--- config.mk ---
export PLATFORM = ihp-sg13g2
export DESIGN_NAME = sram_port_arbiter
export DESIGN_NICKNAME = d
export VERILOG_FILES = /design/src/rtl/sram_port_arbiter_pkg.sv /design/src/rtl/sram_port_arbiter_rr_arbiter2.sv /design/src/rtl/sram_port_arbiter.sv
export SDC_FILE = /design/constraint.sdc
export NUM_CORES = 1
export LEC_CHECK = 0
export CAP_MARGIN = 20
export CORE_AREA = 24 24 183 186
export CTS_BUF_LIST = sg13g2_buf_16
export DETAILED_ROUTE_END_ITERATION = 6
export DIE_AREA = 0 0 207 210
export DONT_BUFFER_PORTS = 1
export GPL_TIMING_DRIVEN = 0
export SYNTH_ARGS = -nofsm -noshare
export SYNTH_HDL_FRONTEND = slang
export SYNTH_SLANG_ARGS = --single-unit
--- constraint.sdc ---
create_clock -name clk -period 1.69 [get_ports clk]
set_input_delay 0.338 -clock clk [delete_from_list [all_inputs] [get_ports clk]]
set_output_delay 0.338 -clock clk [all_outputs]
set_load 0.01 [all_outputs]
--- src/rtl/sram_port_arbiter_pkg.sv ---
// sram_port_arbiter_pkg: shared FSM state and round-robin pointer encodings
package sram_port_arbiter_pkg;
    localparam logic [0:0] SWEEP = 1'b0;
    localparam logic [0:0] IDLE  = 1'b1;
    localparam logic RR_A = 1'b0;
    localparam logic RR_B = 1'b1;
endpackage

--- src/rtl/sram_port_arbiter_rr_arbiter2.sv ---
// sram_port_arbiter_rr_arbiter2: two-way round-robin grant with its own pointer flop
module sram_port_arbiter_rr_arbiter2
    import sram_port_arbiter_pkg::*;
(
    input  logic clk,
    input  logic rstn,
    input  logic valid_a,
    input  logic valid_b,
    output logic grant_a,
    output logic grant_b
);
    logic ptr;
    assign grant_a = valid_a & (~valid_b | ptr == RR_A);
    assign grant_b = valid_b & (~valid_a | ptr == RR_B);
    always_ff @(posedge clk or negedge rstn) begin
        if (!rstn) ptr <= RR_A;
        else if (grant_a) ptr <= RR_B;
        else if (grant_b) ptr <= RR_A;
    end
endmodule

--- src/rtl/sram_port_arbiter.sv ---
// sram_port_arbiter: two-requester front end for one SRAM array with zero-fill sweep
module sram_port_arbiter
    import sram_port_arbiter_pkg::*;
#(
    parameter int ENTRIES = 128,
    parameter int IDX_W   = 7,
    parameter int DATA_W  = 64
) (
    input  logic              clk,
    input  logic              rstn,
    input  logic              a_valid,
    output logic              a_ready,
    input  logic              a_we,
    input  logic [IDX_W-1:0]  a_index,
    input  logic [DATA_W-1:0] a_wmask,
    input  logic [DATA_W-1:0] a_wdata,
    output logic              a_rsp_valid,
    output logic [DATA_W-1:0] a_rsp_rdata,
    input  logic              b_valid,
    output logic              b_ready,
    input  logic              b_we,
    input  logic [IDX_W-1:0]  b_index,
    input  logic [DATA_W-1:0] b_wmask,
    input  logic [DATA_W-1:0] b_wdata,
    output logic              b_rsp_valid,
    output logic [DATA_W-1:0] b_rsp_rdata,
    input  logic              flush_req,
    output logic              busy,
    output logic              sram_ren,
    output logic              sram_wen,
    output logic [IDX_W-1:0]  sram_index,
    output logic [DATA_W-1:0] sram_wmask,
    output logic [DATA_W-1:0] sram_wdata,
    input  logic [DATA_W-1:0] sram_rdata
);
    logic [0:0] state;
    logic [IDX_W:0] sweep_ptr;
    logic sweeping, arb_en, last, ga, gb;
    assign sweeping = state == SWEEP;
    assign busy = sweeping;
    assign arb_en = ~sweeping & ~flush_req;
    assign last = sweep_ptr == (IDX_W+1)'(ENTRIES - 1);
    sram_port_arbiter_rr_arbiter2 u_arb (
        .clk(clk),
        .rstn(rstn),
        .valid_a(a_valid & arb_en),
        .valid_b(b_valid & arb_en),
        .grant_a(ga),
        .grant_b(gb)
    );
    assign a_ready = ga;
    assign b_ready = gb;
    // the array's registered output is the response; no extra flop here
    assign a_rsp_rdata = sram_rdata;
    assign b_rsp_rdata = sram_rdata;
    always_ff @(posedge clk or negedge rstn) begin
        if (!rstn) begin
            state <= SWEEP;
            sweep_ptr <= '0;
            a_rsp_valid <= 1'b0;
            b_rsp_valid <= 1'b0;
        end else begin
            a_rsp_valid <= ga & ~a_we;
            b_rsp_valid <= gb & ~b_we;
            if (sweeping) begin
                sweep_ptr <= last ? '0 : sweep_ptr + 1'b1;
                state <= last ? IDLE : SWEEP;
            end else if (flush_req) state <= SWEEP;
        end
    end
    assign sram_wen = sweeping | (ga & a_we) | (gb & b_we);
    assign sram_ren = (ga & ~a_we) | (gb & ~b_we);
    assign sram_index = sweeping ? sweep_ptr[IDX_W-1:0] : ga ? a_index : gb ? b_index : '0;
    assign sram_wmask = sweeping ? '1 : ga ? a_wmask : gb ? b_wmask : '0;
    assign sram_wdata = sweeping ? '0 : ga ? a_wdata : gb ? b_wdata : '0;
endmodule
==> flow_metrics.tcl, run 1 <==
set metrics [dict create \
    maxSlewHeadroom 0.8981 \
    p_int_uw 1039 \
    synth.area.mux_share 0 \
    nNetsFinal 1203 \
    grtUsageTotal 0.1074 \
    synth.most_common_cell "inv_1" \
    fillers 1772 \
    crit_path_max_incr_delay_ns 0.19 \
    cts_root_buf "buf_16" \
    taps 0 \
    clock_skew_ns 0.0006326 \
    die-height_um 210 \
    ir_drop_mv 6.291 \
    grt_pass1_wl_mm 50.64 \
    syn_nets 1137 \
    yosysWarnings 1 \
    clock_sinks 12 \
    metal4_usage 0.0007959 \
    crit_path_end_kind "output port" \
    antenna_found_initial 0 \
    wl_per_cell_um 43.96 \
    cp_max_fo 8 \
    drv_fanout 0 \
    gp_congestion 0.7001 \
    combinationalPowerShare 0.428 \
    period_share 0.9568 \
    ios 611 \
    final_cell_area_sq_um 8435 \
    synth_ff_type "dfrbpq_1" \
    place_area_sq_um 8123 \
    crit_arrival_ns 1.28 \
    synth_compound_area_frac 0.1101 \
    setup_tns_ns 0 \
    holdBufCountCts 0 \
    syn-instance-count 796 \
    core.rowCount 42 \
    grt_overflow 0 \
    critical_path_class "flip-flop to output port" \
    max_slew.worst_pin.slew_ns 0.2556 \
    cts_setup_buffers 0 \
    min_period_ns 1.617 \
    yosys-top-cells-count "inv_1 (212), nor3_1 (210), buf_1 (137)" \
    yosysUniqueCellTypes 25 \
    drive_gt1_frac 0.1221 \
    cpMostUsedCell "buf_2" \
    status "finished, final reports clean" \
    cts_buffer_depth 2 \
    drv_slew 0 \
    synth-xor-area-share 0.01323 \
    grt_pass1_vias 5428 \
    grt_max_degree 13 \
    grtUsagemetal3 0.1899 \
    gr-usage-metal2 0.2417 \
    clkTransAtPathRegs_ns 0.02 \
    n_antenna_cell 0 \
    ys_seq_area_frac 0.07654 \
    setup_viol 0 \
    wl_mm 37.81 \
    area_delta_synth_final_pct 9.828 \
    clockPowerShare 0.218 \
    vias_per_cell 5.963 \
    synth-simple-area-share 0.3990 \
    grt_most_used_layer "Metal2" \
    pwr-share-seq 0.354 \
    dieArea_sq_um 43470 \
    synth_comb_area_leader "buffers and inverters" \
    htree_levels 1 \
    cp_slowest_cell "dfrbpq_1" \
    dp_slack_ns -0.2969 \
    ys_top_cells_by_area "nor3_1 (25%), inv_1 (15%), buf_1 (13%)" \
    core_area_sq_um 25220 \
    power_density_nw_per_um2 183.5 \
    power.leakage_uw 1.078 \
    cts_tree "done" \
    rsz0062_at_grt "no" \
    start_util 0.3045 \
    drcViolationCount 0 \
    yosysTopAreaCellShare 0.2481 \
    syn_area_sq_um 7680 \
    switching_share 0.3284 \
    setup_ws_ns 0.07307 \
    path_cells "and2_1 -> buf_2 -> buf_8 -> buf_2 -> buf_4 -> buf_1 -> nor3_1 -> a21o_1" \
    ys_ff_latch 12 \
    post-dp-hpwl_mm 35.15 \
    numCtsBuffers 3 \
    syn_avg_cell_area_sq_um 9.649 \
    hold_path_class "flip-flop to flip-flop" \
    fmax_mhz 618.5 \
    cp-start-kind "flip-flop" \
    yosys.area.top_type "nor3_1" \
    hold_viol_final 0 \
    drt_pre_antenna_iters 4 \
    initialDrtViolationCount 296 \
    vias 5128 \
    die-width_um 207 \
    max_cap_violations 0 \
    ant_nets 0 \
    cp_data_required_time_ns 1.35 \
    clk_latency_ns 0.12 \
    p_switching_uw 508.4 \
    final_util 0.3344 \
    numPortBuffers 0 \
]
## critical path, delay by kind of cell (launching register included)
kind | cells | cell delay, ns
AOI/OAI and AO/OA | 1 | 0.16
buffers and inverters | 5 | 0.54
and+or+nand+nor | 2 | 0.26
DFF | 1 | 0.19
## final timing paths
check	start	endpoint	slack (ns)	cells after the start
max	u_arb.ptr$_DFFE_PN0P_	sram_wdata[46]	0.07	8
max in group asynchronous	rstn	sweep_ptr[5]$_DFFE_PN0N_	1.35	0
min reg2reg	sweep_ptr[7]$_DFFE_PN0N_	sweep_ptr[7]$_DFFE_PN0N_	0.27	2
min	sweep_ptr[7]$_DFFE_PN0N_	sweep_ptr[7]$_DFFE_PN0N_	0.27	2
max reg2reg	state$_DFF_PN0_	state$_DFF_PN0_	0.63	5
min in group asynchronous	rstn	sweep_ptr[3]$_DFFE_PN0N_	0.32	0
## layer usage
| layer | wire length, um | share of wire |
|---|---|---|
| Metal4 | 921 | 0.024 |
| Metal3 | 18680 | 0.49 |
| Metal2 | 18040 | 0.48 |
| Metal5 | 168 | 0.0044 |
## through the flow
step                      hold slack [ns]  std cells  power [uW]
after floorplan                    0.2457        796        1028
after CTS                          0.2653        860        1547
final                              0.2654        860        1548
after global placement             0.2541        796        1173
after detailed placement           0.2585        857        1201
after global routing               0.2793        860        1632
## state kept, by name, summed over array words and instances, names as in the netlist
register	cells
b_rsp_valid	1
a_rsp_valid	1
sweep_ptr	8
u_arb.ptr	1
state	1
## layout make-up
type                    count  area (sq um)  share of cell area
inverters                 212          1154              0.1368
repair buffers             61         537.1             0.06367
flip-flops and latches     12         589.7             0.06991
clock buffers               3         136.1             0.01613
plain buffers             192          1927              0.2284
multi-input cells         380          4091              0.4851
## power groups by stage
stage                     clock (uW)  combinational, uW  sequential (uW)
after floorplan                    0                493              535
after detailed placement           0                651              549
after global routing             353                724              555
after CTS                        342                658              547
final                            338                662              548
after global placement             0                623              550
## cell families after synthesis
kind of cell / count (synthesis)
AO/OA/AOI/OAI: 67
XOR/XNOR: 7
buffers and inverters: 404
flip-flops: 12
AND/OR/NAND/NOR: 306
## cell usage in the layout (no fill, tap or decap)
cell	n
and2_1	1
buf_2	34
buf_1	171
nor3_2	11
nand4_1	1
a22oi_1	1
nand2_1	2
buf_16	3
or2_1	1
xor2_1	4
nand2b_2	1
inv_1	212
nor2_2	1
nand3b_1	2
xnor2_1	3
nor2_1	5
buf_4	24
a21o_1	61
nor3_1	200
dfrbpq_1	11
nor4_2	1
nor2b_2	1
dfrbpq_2	1
or3_1	72
a21o_2	4
nor2b_1	7
a21oi_1	1
buf_8	24
## timing repair
| item | in CTS | in global routing |
|---|---|---|
| gates resized for setup | 25 | 24 |
| pin swaps | 7 | 8 |
| endpoints found under the setup margin | 119 | 108 |
Note: power is estimated with default switching activity, not from simulation.
==> run 2, diff against run 1 <==
- SYNTH_HIERARCHICAL: default -> 1
==> flow_metrics.tcl, run 2 <==
set metrics [dict create \
    pwr-share-seq 0.406 \
    ant_nets 0 \
    ys_seq_area_frac 0.1235 \
    taps 0 \
    cp_max_fo 8 \
    start_util 0.1889 \
    maxSlewHeadroom 0.8764 \
    synth_ff_type "dfrbpq_1" \
    vias 4157 \
    htree_levels 1 \
    max_cap_violations 0 \
    numCtsBuffers 3 \
    cts_tree "done" \
    clock_skew_ns 0.0002175 \
    cts_root_buf "buf_16" \
    grt_max_degree 13 \
    power_density_nw_per_um2 183.4 \
    initialDrtViolationCount 245 \
    yosysTopAreaCellShare 0.3054 \
    holdWs_ns 0.2668 \
    p_int_uw 916.6 \
    area_delta_synth_final_pct 51.94 \
    clkTransAtPathRegs_ns 0.02 \
    gp_congestion 0.7234 \
    cts_buffer_depth 2 \
    yosys.area.top_type "a22oi_1" \
    drive_gt1_frac 0.3694 \
    cp_data_required_time_ns 1.35 \
    die-width_um 207 \
    yosys-top-cells-count "buf_1 (165), a22oi_1 (134), nor2_1 (72)" \
    ir_drop_mv 5.970 \
    nNetsFinal 925 \
    setup_tns_ns -15.59 \
    grt_pass1_wl_mm 44.78 \
    post-dp-hpwl_mm 30.88 \
    ys_top_cells_by_area "a22oi_1 (31%), buf_1 (25%), dfrbpq_1 (12%)" \
    grtUsageTotal 0.09757 \
    drt_pre_antenna_iters 5 \
    yosysUniqueCellTypes 22 \
    syn_avg_cell_area_sq_um 9.587 \
    crit_arrival_ns 1.58 \
    wl_mm 35.39 \
    n_antenna_cell 0 \
    vias_per_cell 7.143 \
    hold_path_class "flip-flop to flip-flop" \
    core_area_sq_um 25220 \
    final_common_cell "buf_1" \
    dp_slack_ns -0.9391 \
    ys_ff_latch 12 \
    crit_path_max_incr_delay_ns 0.24 \
    largest_reg_flops 8 \
    status "finished, violations left" \
    rsz0062_at_grt "yes" \
    numPortBuffers 0 \
    drv_fanout 0 \
    critical_path_class "flip-flop to output port" \
    drcViolationCount 0 \
    syn_nets 838 \
    path_cells "inv_16 -> nor2_2 -> and2_1 -> inv_2 -> a21oi_2 -> nor2b_2 -> buf_16 -> buf_1 -> buf_16 -> buf_16 -> a22oi_1 -> nand2_2" \
    combinationalPowerShare 0.336 \
    hold_viol_final 0 \
    wl_per_cell_um 60.81 \
    clk_latency_ns 0.12 \
    cp_slowest_cell "dfrbpq_2" \
    setup_viol 136 \
    core.rowCount 42 \
    drv_slew 0 \
    die-height_um 210 \
    p_switching_uw 409.9 \
    largest-register "sweep_ptr" \
    critical_path.top_delay_family "buffers and inverters" \
    max_slew.worst_pin.slew_ns 0.3100 \
    clock_sinks 12 \
    holdBufCountCts 0 \
    grt_pass1_vias 4089 \
    antenna_found_initial 0 \
    cp-start-kind "flip-flop" \
    period_share 1.133 \
    power_uw 1328 \
    cpMostUsedCell "buf_16" \
    ios 611 \
    setup_ws_ns -0.2243 \
    grt_overflow 0 \
    synth.most_common_cell "buf_1" \
    min_period_ns 1.914 \
    yosys-stat-area_sq_um 4760 \
    clockPowerShare 0.258 \
    dieArea_sq_um 43470 \
    fmax_mhz 522.4 \
    crit_path_end_kind "output port" \
    syn_area_sq_um 4765 \
    place_area_sq_um 5091 \
    violations "negative setup slack" \
    switching_share 0.3087 \
    mostFrequentLayoutCells "buf_1 (189), a22oi_1 (134), nor2_2 (65), nand2_2 (65), buf_8 (26)" \
    final_cell_area_sq_um 7239 \
    syn-instance-count 497 \
    crit_buf_inv 6 \
    power.leakage_uw 1.192 \
    yosysWarnings 4 \
]
==> run 2: metrics by stage <==
step | utilization | cells
2_1_floorplan | - | 497
4_1_cts | 0.2632 | 581
5_1_grt | 0.2870 | 582
6_report | 0.2870 | 582
3_3_place_gp | 0.1889 | 497
3_5_place_dp | 0.2018 | 542
==> run 2: worst register-to-register path: cells and delay by family, from the launching register on <==
| kind | cells | stage delay [ns] |
|---|---|---|
| buffers and inverters | 19 | 1.33 |
| DFF | 1 | 0.24 |
| AOI/OAI and AO/OA | 1 | 0.07 |
| and+or+nand+nor | 1 | 0.08 |
==> run 2: cell families after synthesis <==
kind of cell,share of synthesized area
xor gates and xnor gates,0.02135
and+or+nand+nor,0.2409
AOI/OAI and AO/OA,0.3333
DFF,0.1235
buffers and inverters,0.2810
==> run 2: worst paths after layout <==
path | start | endpoint | slack [ns] | cells past startpoint
worst max register to register | state$_DFF_PN0_ | state$_DFF_PN0_ | -0.14 | 21
min in group asynchronous | rstn | sweep_ptr[0]$_DFFE_PN0N_ | 0.31 | 0
worst min register to register | sweep_ptr[7]$_DFFE_PN0N_ | sweep_ptr[7]$_DFFE_PN0N_ | 0.27 | 2
worst max-delay path | state$_DFF_PN0_ | sram_wmask[28] | -0.22 | 12
worst min-delay path | sweep_ptr[7]$_DFFE_PN0N_ | sweep_ptr[7]$_DFFE_PN0N_ | 0.27 | 2
max in group asynchronous | rstn | sweep_ptr[7]$_DFFE_PN0N_ | 1.35 | 0
==> run 2: power groups by stage <==
stage,combinational [uW],sequential (uW),clock (uW)
final,446,539,343
after global routing,476,545,356
after CTS,426,536,341
after detailed placement,379,538,0
after global placement,369,537,0
after floorplan,280,525,0
==> run 2: metal layers <==
layer,part of all wire,wire length [um],GRT usage
Metal2,0.47,16640,0.2266
Metal3,0.48,16940,0.1636
Metal4,0.048,1708,0.006367
Metal5,0.0031,110,0
==> run 2: final cells by class <==
type | instances | area, sq um
plain buffers | 167 | 1557
fillers | 1705 | 17980
clock buffers | 3 | 136.1
repair buffers | 89 | 1537
flip-flops and latches | 12 | 589.7
inverters | 5 | 58.06
multi-input cells | 306 | 3362
==> run 2: timing repair <==
| action | in CTS | in global routing |
|---|---|---|
| endpoints found under the hold margin | 0 | 0 |
| pin swaps | 104 | 70 |
| setup buffers | 37 | 13 |
| setup endpoints to repair | 137 | 137 |
| resized for setup | 247 | 57 |
==> run 3, diff against run 2 <==
- ABC_AREA: default -> 1
==> flow_metrics.tcl, run 3 <==
set metrics [dict create \
    place_area_sq_um 5712 \
    cp-start-kind "input pin" \
    grt_overflow 0 \
    syn_area_sq_um 5378 \
    drv_slew 0 \
    drcViolationCount 0 \
    core_area_sq_um 25220 \
    gr-usage-metal2 0.2157 \
    ys_seq_area_frac 0.1094 \
    regArea_sq_um 589.7 \
    rsz0062_at_grt "yes" \
    p_switching_uw 404.0 \
    critPathLaunch "flush_req" \
    core.rowCount 42 \
    n_antenna_cell 0 \
    gp_congestion 0.7291 \
    grtUsagemetal3 0.1694 \
    ys_top_cells_by_area "buf_1 (20%), a22oi_1 (14%), a21oi_1 (12%)" \
    yosysWarnings 4 \
    antenna_found_initial 0 \
    max_slew.worst_pin.slew_ns 0.2883 \
    die-width_um 207 \
    ios 611 \
    wl_mm 34.65 \
    clock_skew_ns 0.001462 \
    dp_slack_ns -1.402 \
    crit_arrival_ns 1.61 \
    cts_tree "done" \
    final_common_cell "buf_1" \
    hold_viol_final 0 \
    min_from "sweep_ptr[7]$_DFFE_PN0N_" \
    ir_drop_mv 5.207 \
    yosys.area.top_type "buf_1" \
    min_period_ns 1.950 \
    cts_root_buf "buf_16" \
    synth_ff_type "dfrbpq_1" \
    period_share 1.154 \
    largest_reg_flops 8 \
    syn_nets 916 \
    grt_max_degree 13 \
    clockPowerShare 0.260 \
    syn_avg_cell_area_sq_um 9.353 \
    initialDrtViolationCount 303 \
    start_util 0.2132 \
    fillers 1690 \
    final_cell_area_sq_um 7773 \
    cp_data_required_time_ns 1.35 \
    yosysTopAreaCellShare 0.2012 \
    wl_metal3_mm 17.61 \
    vias 4291 \
    switching_share 0.3061 \
    pwr-share-seq 0.404 \
    largest-register "sweep_ptr" \
    numPortBuffers 0 \
    grt_pass1_wl_mm 44.26 \
    wl_metal4_mm 1.400 \
    ant_nets 0 \
    numCtsBuffers 3 \
    multi_input_area_sq_um 3259 \
    grt_pass1_vias 4224 \
    drv_fanout 0 \
    drt-metal2-wl_mm 15.61 \
    dieArea_sq_um 43470 \
    post-dp-hpwl_mm 31.31 \
    cts_buffer_depth 2 \
    mostFrequentLayoutCells "buf_1 (203), a22oi_1 (71), inv_1 (71)" \
    power_density_nw_per_um2 169.8 \
    p_int_uw 914.9 \
    vias_per_cell 6.366 \
    crit_path_end_kind "output port" \
    setup_viol 137 \
    setup_ws_ns -0.2605 \
    drive_gt1_frac 0.2656 \
    critical_path_class "input pin to output port" \
    clkTransAtPathRegs_ns 0.02 \
    grt_most_used_layer "Metal2" \
    syn-instance-count 575 \
    hold_path_class "flip-flop to flip-flop" \
    yosysUniqueCellTypes 23 \
    grtUsageTotal 0.09646 \
    place_inst 621 \
    violations "negative setup slack" \
    combinationalPowerShare 0.336 \
    ys_ff_latch 12 \
    area_delta_synth_final_pct 44.53 \
    power.leakage_uw 1.163 \
    metal4_usage 0.005173 \
    finalNonFillerCells 674 \
    cp_max_fo 8 \
    yosys-top-cells-count "buf_1 (149), inv_1 (74), a22oi_1 (71)" \
    maxSlewHeadroom 0.8850 \
    die-height_um 210 \
    htree_levels 1 \
    holdBufCountCts 0 \
    drt_pre_antenna_iters 5 \
    wl_per_cell_um 51.41 \
    clk_latency_ns 0.12 \
    rr_startpoint "state$_DFF_PN0_" \
    nNetsFinal 1017 \
    taps 0 \
    status "finished, violations left" \
    synth.most_common_cell "buf_1" \
    max_cap_violations 0 \
    clock_sinks 12 \
    fmax_mhz 512.7 \
]
## run 3: cell types whose count changed after synthesis, moves of 5 or more
cell     previous run  this run
o21ai_1             0        69
a22oi_1           134        71
nand2_1            66        12
buf_8               2         7
a21oi_1            10        69
buf_1             165       149
buf_4               0         9
inv_1               4        74
nand3_1             0         5
## run 3: routing by layer
metal   vias to the layer above  share of wire
Metal5                        -        0.00075
Metal3                      183           0.51
Metal1                     1989              -
Metal2                     2115           0.45
Metal4                        4          0.040
## run 3: cells by family after synthesis
family          Yosys count  synth area share
xor+xnor                  6           0.01620
compound gates          211            0.3816
simple gates             95            0.1343
buf+inv                 251            0.3585
flops                    12            0.1094
## run 3: power groups by stage
stage	clock [uW]	sequential (uW)	combinational, uW
floorplan	0	527	302
global placement	0	535	405
detailed placement	0	536	416
CTS	347	534	443
global route	361	541	492
finish	343	533	444
## run 3: final cells by class
| type | count | share of cell area |
|---|---|---|
| multi-input combinational | 312 | 0.4192 |
| clock buffer | 3 | 0.01751 |
| buffer | 172 | 0.2150 |
| timing repair buffer | 98 | 0.2148 |
| inverter | 77 | 0.05766 |
| sequential | 12 | 0.07586 |
## run 3: path summary, 6_finish.rpt
| check | depth (start not counted) | slack [ns] | to |
|---|---|---|---|
| max | 15 | -0.26 | sram_wmask[37] |
| min | 2 | 0.28 | sweep_ptr[7]$_DFFE_PN0N_ |
| max reg2reg | 23 | -0.14 | state$_DFF_PN0_ |
| min reg2reg | 2 | 0.28 | sweep_ptr[7]$_DFFE_PN0N_ |
| max in group asynchronous | 0 | 1.36 | sweep_ptr[6]$_DFFE_PN0N_ |
| min in group asynchronous | 0 | 0.31 | sweep_ptr[0]$_DFFE_PN0N_ |
## run 3: what timing repair did
| item | 4_1_cts | 5_1_grt |
|---|---|---|
| setup buffers | 54 | 10 |
| pin swaps | 36 | 35 |
| setup endpoints to repair | 137 | 138 |
| gates resized for setup | 177 | 52 |
## run 3: per-stage QoR
stage                     power (uW)  TNS (ns)    util  hold slack, ns
after global placement         940.1    -12.19  0.2132          0.2596
after global routing            1394    -33.70  0.3082          0.2776
final                           1320    -23.06  0.3082          0.2769
after floorplan                828.4         0       -          0.2491
after CTS                       1324    -22.09  0.2878          0.2699
after detailed placement       952.3   -133.27  0.2264          0.2641
## run 3: critical path, cell delays in order
cell and delay, ns:
nand2b_2 0.12, nor2b_2 0.08, inv_2 0.04, a21oi_2 0.12, buf_8 0.11, buf_16 0.07, nor2_2 0.05, buf_16 0.09
buf_1 0.08, buf_8 0.08, buf_8 0.07, buf_8 0.07, buf_16 0.07, a21oi_2 0.09, o21ai_1 0.14
